--- config.mk ---
export PLATFORM = asap7
export DESIGN_NAME = led_blink_top
export DESIGN_NICKNAME = d
export VERILOG_FILES = /design/src/rtl/led_blink_top.sv
export SDC_FILE = /design/constraint.sdc
export NUM_CORES = 1
export LEC_CHECK = 0
export ABC_AREA = 1
export BUFFER_PORTS_ARGS = -buffer_cell BUFx4_ASAP7_75t_R
export CORE_ASPECT_RATIO = 2
export CORE_MARGIN = 0.75
export CORE_UTILIZATION = 40
export CORNER = BC
export CTS_CLUSTER_SIZE = 25
export DETAILED_ROUTE_END_ITERATION = 12
export PLACE_DENSITY = 0.65
export SYNTH_ARGS = -nofsm -noshare
export SYNTH_HDL_FRONTEND = slang
export SYNTH_SLANG_ARGS = --single-unit
--- constraint.sdc ---
# times in ps, capacitances in fF
create_clock -name CLK50MHz -period 179 [get_ports CLK50MHz]
set_input_delay 35.8 -clock CLK50MHz [delete_from_list [all_inputs] [get_ports CLK50MHz]]
set_output_delay 35.8 -clock CLK50MHz [all_outputs]
set_load 2 [all_outputs]
--- src/rtl/led_blink_top.sv ---
// Board top for the 8-LED heartbeat demo.
// LED0 blinks at 50% duty; LED7..LED1 count completed blink periods.
module led_blink_top #(
  parameter int HALF_PERIOD = 25_000_000,
  parameter int SYNC_STAGES = 2
) (
  input  logic CLK50MHz,
  input  logic RST_N,
  output logic LED0,
  output logic LED1,
  output logic LED2,
  output logic LED3,
  output logic LED4,
  output logic LED5,
  output logic LED6,
  output logic LED7
);

  localparam int CW =
    (HALF_PERIOD > 1) ? $clog2(HALF_PERIOD) : 1;
  localparam logic [CW-1:0] LAST =
    CW'(HALF_PERIOD - 1);

  logic [SYNC_STAGES-1:0] sync_q;
  logic                   run_en;
  logic [CW-1:0]          cnt_q, cnt_d;
  logic                   led0_q, led0_d;
  logic [6:0]             per_q, per_d;

  // Reset release is resynchronized; assertion stays asynchronous
  always_ff @(posedge CLK50MHz or negedge RST_N) begin
    if (!RST_N) begin
      sync_q <= '0;
    end else begin
      sync_q <= {sync_q[SYNC_STAGES-2:0], 1'b1};
    end
  end

  assign run_en = sync_q[SYNC_STAGES-1];

  // Prescaler wrap toggles LED0; its falling toggle closes a period
  always_comb begin
    cnt_d  = cnt_q;
    led0_d = led0_q;
    per_d  = per_q;
    if (run_en) begin
      if (cnt_q == LAST) begin
        cnt_d  = '0;
        led0_d = ~led0_q;
        if (led0_q) begin
          per_d = per_q + 7'd1;
        end
      end else begin
        cnt_d = cnt_q + CW'(1);
      end
    end
  end

  // Prescaler, heartbeat and period-count registers
  always_ff @(posedge CLK50MHz or negedge RST_N) begin
    if (!RST_N) begin
      cnt_q  <= '0;
      led0_q <= 1'b0;
      per_q  <= '0;
    end else begin
      cnt_q  <= cnt_d;
      led0_q <= led0_d;
      per_q  <= per_d;
    end
  end

  assign LED0 = led0_q;
  assign LED1 = per_q[0];
  assign LED2 = per_q[1];
  assign LED3 = per_q[2];
  assign LED4 = per_q[3];
  assign LED5 = per_q[4];
  assign LED6 = per_q[5];
  assign LED7 = per_q[6];

endmodule

# Word level (Yosys, flattened, before mapping)
# Index checks and enable logic that the tools add are counted.
totals:
  regBits: 35
  latch_bits: 0
  ram_bits: 0
  romBits: 0
  inputBits: 2
  memories: 0
classes:
  n_addsub: 2
  multipliers: 0
  div: 0
  magnitude_cmp: 0
  eq_ne: 1
  shifts: 0
  n_mux: 1
  n_bitwise: 1
  n_reduce_logical: 2
op_table:
  columns: ["op", "count"]
  rows:
  - ["adder 25 x 1 -> 25 bit, second input constant", 1]
  - ["equality test 25 bit, second input constant", 1]
  - ["2-to-1 mux 25 bit", 1]
  - ["adder 7 x 1 -> 7 bit, second input constant", 1]
  - ["AND reduction 3 bit", 1]
  - ["AND reduction 2 bit", 1]
  - ["inverter 1 bit", 1]

# Longest topological paths before layout
# Gate-level depths: netlist of run 1.
depth:
  depth_word: 2
  mapped_depth: 10
  ltp_nobuf: 9

# Least setup slack after synthesis of run 1
# No wires, ideal clock.
synth_timing:
  path_kind: "register to register"
  from: "register cnt_q[13]"
  to: "register cnt_q[24]"
  setup_time_ps: 14.9
  arrival_time_ps: 169.5
  slack_ps: -5.4
  stages_incl_launch_ff: 9
  path_cell_list: "DFFASRHQNx1 NOR2x2 NAND2x1 NOR2x1 AND2x4 NAND3x2 NOR2x2 AND2x4 NOR2x2"
synth_between:
  elab_chain_len: 2
  word_cells_on_any_way: 3
synth_rtl:
  columns: ["element", "line_no", "rtl"]
  rows:
  - ["from (decl)", "26", "logic [CW-1:0] cnt_q, cnt_d;"]
  - ["from (signal assigned)", "66", "cnt_q <= cnt_d;"]
  - ["adder 25 x 1 -> 25 bit or equality test 25 bit (tied branches)", "54, 47", null]
  - ["2-to-1 mux 25 bit (*)", "47", "if (cnt_q == LAST) begin"]
# Mark *: on every way between the ends. The rest lies on a longest branch, timed or not.
# A chain may end at the register's enable or synchronous reset.

# Worst setup path in the final report of run 1
layout_timing:
  from: "register cnt_q[0]"
  to: "register per_q[3]"
layout_between:
  elab_chain_len: 2
layout_rtl:
  columns: ["element", "line_no", "rtl"]
  rows:
  - ["equality test 25 bit", "47", null]
  - ["AND reduction 3 bit (no line)", null, null]
  - ["to (signal assigned)", "68", "per_q <= per_d;"]
  - ["to (decl)", "28", "logic [6:0] per_q, per_d;"]
# No other way between the ends.

==> results of run 1 <==
## per-layer routing
layer / vias to the layer above / global-route usage [%] / part of all wire [%]
M1: 898 / - / -
M2: 1218 / 11.0 / 29
M5: 0 / 2.47 / 2.4
M7: - / 0 / 0
M6: 0 / 0 / 0
M3: 40 / 19.9 / 66
M4: 16 / 1.28 / 2.5
## cells in the mapped netlist, drive strengths merged
| master | instances |
|---|---|
| AO21 | 5 |
| OA21 | 5 |
| AND2 | 12 |
| OAI21 | 7 |
| INV | 42 |
| NOR3 | 7 |
| TIEHI | 1 |
| NAND3 | 12 |
| XOR2 | 10 |
| AND4 | 4 |
| OA22 | 1 |
| AND3 | 11 |
| XNOR2 | 2 |
| OR5 | 1 |
| NOR2 | 40 |
| OR4 | 3 |
| AOI21 | 7 |
| DFFASRHQN | 35 |
| NAND2 | 30 |
| BUF | 5 |
## worst max-delay path, cell delays in order (launching register included)
cell         delay (ps)
DFFASRHQNx1          49
NOR2x2               15
AND3x4               27
NAND3x2              16
NOR2x2               20
NAND2x2              16
NOR2x1               11
AOI21x1              10
## cell families (layout without fill, tap and decap cells)
logic type,Yosys count,after routing,share of synthesized area (%)
XOR/XNOR,12,12,5.62
flip-flops,35,35,38.2
other,1,36,0.126
buffers and inverters,47,112,7.80
AND/OR/NAND/NOR,120,120,40.4
AO/OA/AOI/OAI,25,25,7.84
## stage by stage
step                total power (W)  TNS (ps)  util (%)  cell area (um^2)  std cells
floorplan                  0.000417     -15.3         -              36.3        275
global placement           0.000458     -2.97      50.6              42.8        412
detailed placement         0.000460     -11.2      50.6              42.8        412
CTS                        0.000767     -13.8      53.5              45.3        431
global route               0.000788     -87.8      54.3              46.0        436
finish                     0.000763     -10.3      54.3              46.0        436
## flip-flops by register name, summed over array words and instances (netlist names)
signal / count
per_q: 7
LED0: 1
sync_q: 2
cnt_q: 25
## final cells by class
type / instances / area (um^2) / area share (%)
clock buffers: 8 / 1.21 / 2.63
inverters: 42 / 2.11 / 4.60
multi-input cells: 157 / 19.2 / 41.8
flip-flops and latches: 35 / 13.3 / 28.9
well taps: 96 / 2.80 / 6.09
tie cells: 36 / 1.57 / 3.42
repair buffers: 62 / 5.79 / 12.6
## worst paths after layout
| kind | endpoint | depth (start not counted) |
|---|---|---|
| worst min-delay path | cnt_q[10]$_DFFE_PN0P_ | 1 |
| worst min register to register | sync_q[1]$_DFF_PN0_ | 1 |
| worst max register to register | per_q[3]$_DFFE_PN0P_ | 7 |
| worst max-delay path | per_q[3]$_DFFE_PN0P_ | 7 |
| max in group asynchronous | per_q[4]$_DFFE_PN0P_ | 1 |
| min in group CLK50MHz | sync_q[1]$_DFF_PN0_ | 1 |
## timing repair
action	in CTS	in global routing
gates resized for setup	7	6
cloned	0	0
setup buffers	11	5
endpoints found under the hold margin	0	0
setup endpoints to repair	17	21
pin swaps	12	12
## power groups by stage
| stage | clock network (W) | registers (W) | logic [W] |
|---|---|---|---|
| final | 0.000282 | 0.000263 | 0.000218 |
| after floorplan | 0 | 0.000272 | 0.000145 |
| after CTS | 0.000285 | 0.000264 | 0.000218 |
| after global placement | 0 | 0.000270 | 0.000189 |
| after global routing | 0.000294 | 0.000265 | 0.000229 |
| after detailed placement | 0 | 0.000270 | 0.000191 |
## cells in the final DEF, fill, tap and decap left out, drive strengths merged
cell type  instances
BUF               70
INV               42
NOR2              40
TIEHI             36
DFFASRHQN         35
NAND2             30
NAND3             12
AND2              12
AND3              11
XOR2              10
AOI21              7
OAI21              7
NOR3               7
AO21               5
OA21               5
AND4               4
OR4                3
XNOR2              2
OR5                1
OA22               1
==> results.json, run 1 <==
{
  "m4_length_um": 16,
  "avgSynthCellArea_um2": 0.145,
  "switchingPower_w": 0.000236,
  "synth_seq_cells": 35,
  "internal_power_w": 0.000527,
  "yosysSeqAreaShare_pct": 38.2,
  "cts_buffer_depth": 2,
  "cts_tree": "done",
  "cap_violations": 0,
  "clock.fmax_mhz": 5520,
  "track_usage_pct": 7.32,
  "failed_checks": "negative setup slack",
  "die_h_um": 14.7,
  "postRouteAntennaNets": 0,
  "synth_area_leaders": "DFFASRHQNx1 38%, NOR2x1 7.0%, NAND2x1 6.0%, NOR2x2 5.0%, INVx1 4.2%",
  "hp-class": "primary input to async pin",
  "slew_violations": 0,
  "fin_crit_sh_pct": 101,
  "ys_warn_count": 1,
  "wirelength_m2_um": 182,
  "path_clk_slew_ps": 16,
  "grt_max_degree": 36,
  "status": "finished, violations left",
  "numPortBuffers": 9,
  "hold_ws_ps": 2.80,
  "comb_power_share_pct": 28.5,
  "cp-end-kind": "register",
  "die-area_um2": 119,
  "tightest_slew_ps": 65.0,
  "start_util_pct": 41.0,
  "cp.arrival_ps": 209,
  "syn_inst": 240,
  "drt_iter0_drc": 25,
  "cp-startpoint": "cnt_q[0]$_DFFE_PN0P_",
  "min_period_ps": 181,
  "r2r_start": "cnt_q[0]$_DFFE_PN0P_",
  "p_leak_nw": 26.7,
  "drive_gt1_share_pct": 42.6,
  "skew_ps": 2.51,
  "root_buffer": "BUFx4",
  "coreArea_um2": 84.7,
  "fillCellCount": 463,
  "rows": 48,
  "ir_drop_uv": 4230,
  "area_growth_pct": 32.3,
  "setup_slack_ps": -2.10,
  "routedWlPerCell_um": 1.45,
  "drc_errors": 0,
  "yosysUniqueCellTypes": 32,
  "synthesis.area_um2": 34.8,
  "numCtsBuffers": 5,
  "required_ps": 207,
  "pre_cts_ws_ps": -3.19,
  "overflow": 0,
  "vias": 2172,
  "die_w_um": 8.09,
  "htreeDepth": 2,
  "grt_pass1_vias": 2292,
  "relSlewSlack_pct": 79.7,
  "place_congestion": 0.514,
  "viasPerCell": 4.98,
  "swShare_pct": 31.0,
  "startpoint_type": "register",
  "m3_length_um": 418,
  "clock_latency_ps": 42,
  "regToRegSetupSlack_ps": -2,
  "crit_type": "register to register",
  "rsz0062_at_grt": "yes",
  "grt_pass1_wl_mm": 1.06,
  "dp_hpwl_um": 521,
  "synth_top_area_cell": "DFFASRHQNx1",
  "synth_top_area_share_pct": 38.2,
  "setup_viol": 8,
  "wirelength_um": 632,
  "layout.nets": 341,
  "pwr-share-clk_pct": 37.0,
  "holdBufCountCts": 0,
  "power_frac_seq_pct": 34.5,
  "cts.sinks": 35,
  "hold_violations": 0,
  "crit_fanout": 5,
  "antenna_cells": 0,
  "top_level_ports": 10,
  "drt_first_pass_iters": 2,
  "powerDensity_nw_per_um2": 16600
}
No activity file was read; power rests on OpenSTA's default activity.
==> run 2: changes to the inputs <==
--- a/config.mk
+++ b/config.mk
@@ -6,12 +6,12 @@
 export NUM_CORES = 1
 export LEC_CHECK = 0
 export ABC_AREA = 1
-export BUFFER_PORTS_ARGS = -buffer_cell BUFx4_ASAP7_75t_R
+export BUFFER_PORTS_ARGS = -buffer_cell BUFx2_ASAP7_75t_R
 export CORE_ASPECT_RATIO = 2
 export CORE_MARGIN = 0.75
 export CORE_UTILIZATION = 40
 export CORNER = BC
-export CTS_CLUSTER_SIZE = 25
+export CTS_CLUSTER_SIZE = 30
 export DETAILED_ROUTE_END_ITERATION = 12
 export PLACE_DENSITY = 0.65
 export SYNTH_ARGS = -nofsm -noshare
==> results.json, run 2 (same netlist as run 1, synthesis figures left out) <==
{
  "holdBufCountCts": 0,
  "path_cells": "NOR2x2 > AND3x2 > NAND3x2 > NOR3x1 > XOR2x2",
  "crit_fanout": 4,
  "setup_slack_ps": -3.95,
  "reg_top3": "cnt_q x25, per_q x7, sync_q x2",
  "die-area_um2": 119,
  "critPathTopFamily": "simple AND/OR/NAND/NOR gates",
  "skew_ps": 1.98,
  "rows": 48,
  "relSlewSlack_pct": 59.0,
  "clock.fmax_mhz": 5470,
  "min_period_ps": 183,
  "required_ps": 208,
  "startpoint_type": "register",
  "ir_drop_uv": 4220,
  "powerDensity_nw_per_um2": 14500,
  "path_clk_slew_ps": 17,
  "fin_crit_sh_pct": 102,
  "coreArea_um2": 84.7,
  "die_h_um": 14.7,
  "slew_violations": 0,
  "grt_max_degree": 36,
  "rsz0062_at_grt": "yes",
  "cap_violations": 0,
  "regMostFlops": "cnt_q",
  "htreeDepth": 2,
  "largest_reg_flops": 25,
  "drt_iter0_drc": 25,
  "slowest_delay_ps": 51,
  "drive_gt1_share_pct": 40.6,
  "drt_first_pass_iters": 2,
  "failed_checks": "negative setup slack",
  "clock_latency_ps": 42,
  "crit_type": "register to register",
  "regToRegSetupSlack_ps": -4,
  "place_congestion": 0.504,
  "die_w_um": 8.09,
  "grt_pass1_vias": 2236,
  "antenna_cells": 0,
  "layout.nets": 331,
  "routedWlPerCell_um": 1.48,
  "reg2regPathDepth": 5,
  "final_cell_mix": "36 x TIEHIx1, 35 x DFFASRHQNx1, 34 x BUFx3",
  "drc_errors": 0,
  "postRouteAntennaNets": 0,
  "hold_violations": 0,
  "cp.arrival_ps": 212,
  "hp-class": "primary input to async pin",
  "cts.sinks": 35,
  "p_leak_nw": 25.1,
  "fillCellCount": 459,
  "dp_cells": 410,
  "grt_pass1_wl_mm": 1.02,
  "cts_tree": "done",
  "vias": 2183,
  "numCtsBuffers": 5,
  "layout.cells.non_filler": 426,
  "r2r_start": "cnt_q[2]$_DFFE_PN0P_",
  "overflow": 0,
  "slowest_stage": "DFFASRHQNx1",
  "wirelength_um": 631,
  "start_util_pct": 41.0,
  "dpl-instance-area_um2": 42.6,
  "status": "finished, violations left",
  "viasPerCell": 5.12,
  "cts_buffer_depth": 2,
  "top_level_ports": 10,
  "cp-end-kind": "register",
  "numPortBuffers": 9,
  "track_usage_pct": 7.10,
  "crit_buf_inv": 0,
  "root_buffer": "BUFx4",
  "stdcell_area_um2": 44.5,
  "area_growth_pct": 27.9,
  "final_common_cell": "TIEHIx1",
  "tightest_slew_ps": 131,
  "setup_viol": 9,
  "rr_endpoint": "per_q[0]$_DFFE_PN0P_",
  "dp_hpwl_um": 520
}
-- run 2: cell count changes in the layout (fill, tap and decap cells not counted) --
cell / delta
INVx3: +3
INVx4: +1
INVx2: -2
BUFx4: -9
BUFx2: +9
AND3x4: -2
BUFx12: -3
BUFx3: -15
INVx1: +1
BUFx6f: +5
AND3x2: +2
-- run 2: power breakdown --
| group | internal [W] | total (W) | switching (W) |
|---|---|---|---|
| clock network | 0.0000763 | 0.000188 | 0.000111 |
| registers | 0.000232 | 0.000265 | 0.0000332 |
| logic | 0.0000995 | 0.000194 | 0.0000946 |
| total | 0.000408 | 0.000647 | 0.000239 |
-- run 2: cell type report --
cell class	instances	area, um^2	share of cell area, %
multi-input cells	157	19.0	42.8
flip-flops and latches	35	13.3	29.8
inverters	42	2.11	4.75
tie cells	36	1.57	3.54
repair buffers	52	4.94	11.1
clock inverters	3	0.233	0.525
clock buffers	5	0.510	1.15
well taps	96	2.80	6.30
-- run 2: worst reg2reg max path, delay by kind of cell, from the launching register on --
family                    cells  stage delay (ps)
and+or+nand+nor               4               88
DFF                           1               51
xor gates and xnor gates      1               31
-- run 2: repair_timing --
action,CTS,global route
setup buffers,2,6
setup endpoints to repair,14,24
endpoints found under the hold margin,0,0
gates resized for setup,3,10
pin swaps,3,12
-- run 2: through the flow --
stage / utilization (%) / hold WS [ps] / setup TNS (ps) / setup slack [ps] / power, W
floorplan: - / 18.9 / -15.3 / -5.38 / 0.000417
global route: 52.5 / 11.3 / -118 / -10.0 / 0.000671
finish: 52.5 / 4.76 / -17.2 / -3.95 / 0.000647
detailed placement: 50.3 / 32.2 / -3.44 / -1.85 / 0.000460
CTS: 51.5 / 12.5 / -20.8 / -4.09 / 0.000646
global placement: 50.3 / 31.7 / -0.0188 / -0.0188 / 0.000458
-- run 2: layer usage --
metal / part of all wire (%) / up-vias / wire length (um) / GRT usage [%]
M7: 0 / - / 0 / 0
M6: 0 / 0 / 0 / 0
M5: 2.5 / 0 / 16 / 2.65
M4: 2.5 / 13 / 16 / 1.35
M3: 65 / 42 / 409 / 18.6
M2: 30 / 1248 / 188 / 11.2
M1: - / 880 / - / -
-- run 2: worst max-delay path by stage --
stage                                     start                    end  cells past startpoint
after floorplan           cnt_q[13]$_DFFE_PN0P_  cnt_q[24]$_DFFE_PN0P_                      8
after global placement     cnt_q[9]$_DFFE_PN0P_   per_q[2]$_DFFE_PN0P_                      7
after detailed placement   cnt_q[6]$_DFFE_PN0P_   cnt_q[8]$_DFFE_PN0P_                      7
after CTS                  cnt_q[2]$_DFFE_PN0P_   per_q[0]$_DFFE_PN0P_                      5
after global routing       cnt_q[6]$_DFFE_PN0P_   per_q[2]$_DFFE_PN0P_                      7
final                      cnt_q[2]$_DFFE_PN0P_   per_q[0]$_DFFE_PN0P_                      5
==> run 3: changes to the inputs <==
--- a/config.mk
+++ b/config.mk
@@ -5,10 +5,9 @@
 export SDC_FILE = /design/constraint.sdc
 export NUM_CORES = 1
 export LEC_CHECK = 0
-export ABC_AREA = 1
 export BUFFER_PORTS_ARGS = -buffer_cell BUFx2_ASAP7_75t_R
 export CORE_ASPECT_RATIO = 2
-export CORE_MARGIN = 0.75
+export CORE_MARGIN = 2
 export CORE_UTILIZATION = 40
 export CORNER = BC
 export CTS_CLUSTER_SIZE = 30
==> results.json, run 3 <==
{
  "overflow": 0,
  "status": "finished, violations left",
  "coreArea_um2": 59.5,
  "clock_latency_ps": 41,
  "drt_iter0_drc": 23,
  "yosysUniqueCellTypes": 24,
  "antenna_cells": 0,
  "path_clk_slew_ps": 16,
  "regMostFlops": "cnt_q",
  "regToRegSetupSlack_ps": -40,
  "wirelength_um": 466,
  "synth_top_area_cell": "DFFASRHQNx1",
  "routedWlPerCell_um": 1.40,
  "multi_input_area_um2": 10.6,
  "viasPerCell": 5.17,
  "required_ps": 207,
  "tightest_slew_ps": 123,
  "grt_max_degree": 36,
  "ir_drop_uv": 7950,
  "startpoint_type": "register",
  "layout.cells.non_filler": 333,
  "hp-class": "primary input to async pin",
  "reg2regPathDepth": 6,
  "numPortBuffers": 9,
  "start_util_pct": 42.0,
  "cap_violations": 0,
  "powerDensity_nw_per_um2": 18600,
  "r2r_start": "cnt_q[3]$_DFFE_PN0P_",
  "die_h_um": 15.2,
  "slowest_delay_ps": 43,
  "place_congestion": 0.494,
  "clock.fmax_mhz": 4580,
  "dp_hpwl_um": 360,
  "hold_violations": 0,
  "ys_warn_count": 1,
  "cp_common_cell": "OR5x1",
  "seq_area_um2": 13.3,
  "die-area_um2": 146,
  "drc_errors": 0,
  "final_common_cell": "BUFx3",
  "cp-end-kind": "register",
  "dp_cells": 316,
  "reg_top3": "cnt_q x25, per_q x7, sync_q x2",
  "synth_top_area_share_pct": 53.1,
  "yosysSeqAreaShare_pct": 53.1,
  "rows": 40,
  "setup_viol": 24,
  "vias": 1722,
  "drt_first_pass_iters": 2,
  "yosysMostFrequentCell": "DFFASRHQNx1",
  "drive_gt1_share_pct": 39.1,
  "cts_buffer_depth": 2,
  "synthesis.area_um2": 25.0,
  "postSynth.asyncResetShare_pct": 100,
  "die_w_um": 9.59,
  "p_leak_nw": 20.2,
  "slew_violations": 0,
  "synth_seq_cells": 35,
  "htreeDepth": 2,
  "largest_reg_flops": 25,
  "grt_pass1_wl_um": 775,
  "crit_buf_inv": 1,
  "slowest_stage": "OR5x1",
  "rsz0062_at_grt": "yes",
  "top_level_ports": 10,
  "synth.top_cells.by_count": "35 x DFFASRHQNx1, 18 x INVx1, 15 x OR3x1, 15 x OR4x1",
  "numCtsBuffers": 5,
  "crit_fanout": 5,
  "path_cells": "OR5x1 > OR2x2 > OR5x1 > BUFx3 > OR3x1 > XNOR2x2",
  "setup_slack_ps": -39.6,
  "crit_type": "register to register",
  "relSlewSlack_pct": 61.4,
  "area_growth_pct": 38.3,
  "fin_crit_sh_pct": 122,
  "synth-main-ff-cell": "DFFASRHQNx1",
  "fillCellCount": 331,
  "rr_endpoint": "per_q[4]$_DFFE_PN0P_",
  "syn_inst": 155,
  "cts.sinks": 35,
  "postRouteAntennaNets": 0,
  "layout.nets": 254,
  "p_total_w": 0.000643,
  "synth_area_leaders": "DFFASRHQNx1 53%, OR4x1 6.1%, OR3x1 5.3%, XNOR2x2 4.5%, XOR2x2 4.5%",
  "skew_ps": 2.70,
  "cp.arrival_ps": 246,
  "root_buffer": "BUFx4",
  "grt_pass1_vias": 1741,
  "avgSynthCellArea_um2": 0.161,
  "final_cell_mix": "47 x BUFx3, 36 x TIEHIx1, 35 x DFFASRHQNx1",
  "track_usage_pct": 4.14,
  "critPathTopFamily": "simple AND/OR/NAND/NOR gates",
  "failed_checks": "negative setup slack",
  "cts_tree": "done",
  "min_period_ps": 219
}
## run 3: changes by cell type in the layout (fill, tap and decap cells not counted), moves of 6 or more
cell,before,now
BUFx3,34,47
INVx2,10,0
OR3x1,0,11
NAND2x2,9,0
INVx1,29,18
NAND2x1,21,8
NAND3x1,9,1
NOR2x1,28,3
OR2x2,0,7
BUFx6f,9,2
NOR2x2,12,0
OR4x1,3,15
AND2x4,6,0
## run 3: layer usage
metal	share of wire, %	vias to the layer above	GRT usage (%)	wire [um]
M1	-	685	-	-
M2	32	979	7.12	149
M3	61	51	9.94	286
M4	4.7	7	1.28	22
M5	1.7	0	1.40	8
M6	0	0	0	0
M7	0	-	0	0
## run 3: area by class of cell
cell class	instances	share of cell area, %
inverters	18	2.28
well taps	80	6.75
tie cells	36	4.56
flip-flops and latches	35	38.4
clock buffers	8	2.57
repair buffers	59	14.9
multi-input cells	97	30.6
## run 3: cells by family after synthesis
| group | count (synthesis) | synth area share (%) |
|---|---|---|
| AOI/OAI and AO/OA | 13 | 5.72 |
| other | 1 | 0.175 |
| and+or+nand+nor | 68 | 26.0 |
| buffers and inverters | 22 | 4.67 |
| xor gates and xnor gates | 16 | 10.4 |
| DFF | 35 | 53.1 |
## run 3: report_power, final
| group | leakage, nW | internal (W) | switching (W) |
|---|---|---|---|
| sequential | 3.62 | 0.000234 | 0.0000203 |
| clock | 0.696 | 0.000118 | 0.0000959 |
| combinational | 15.9 | 0.000105 | 0.0000694 |
| total | 20.2 | 0.000458 | 0.000186 |
## run 3: through the flow
step	hold slack [ps]	setup WS [ps]	area, um^2	TNS [ps]	utilization (%)
2_1_floorplan	18.9	-35.3	26.5	-532	-
3_3_place_gp	31.2	-33.2	32.7	-483	55.0
3_5_place_dp	31.2	-36.1	32.7	-528	55.0
4_1_cts	13.2	-38.7	34.3	-582	57.7
5_1_grt	12.1	-44.5	34.6	-692	58.1
6_report	8.64	-39.6	34.6	-596	58.1
## run 3: repair_timing
action / in CTS / in global routing
hold buffers: 0 / 0
setup buffers: 5 / 4
endpoints found under the setup margin: 22 / 26
pin swaps: 14 / 8
cloned: 1 / 0
gates resized for setup: 6 / 1
endpoints found under the hold margin: 0 / 0
## run 3: how the worst max path moves through the flow
stage / start / end / cells past startpoint
after CTS: cnt_q[3]$_DFFE_PN0P_ / per_q[4]$_DFFE_PN0P_ / 6
after floorplan: cnt_q[0]$_DFFE_PN0P_ / per_q[4]$_DFFE_PN0P_ / 6
after detailed placement: cnt_q[3]$_DFFE_PN0P_ / per_q[4]$_DFFE_PN0P_ / 6
after global placement: cnt_q[0]$_DFFE_PN0P_ / per_q[4]$_DFFE_PN0P_ / 6
after global routing: cnt_q[3]$_DFFE_PN0P_ / per_q[4]$_DFFE_PN0P_ / 6
final: cnt_q[3]$_DFFE_PN0P_ / per_q[4]$_DFFE_PN0P_ / 6
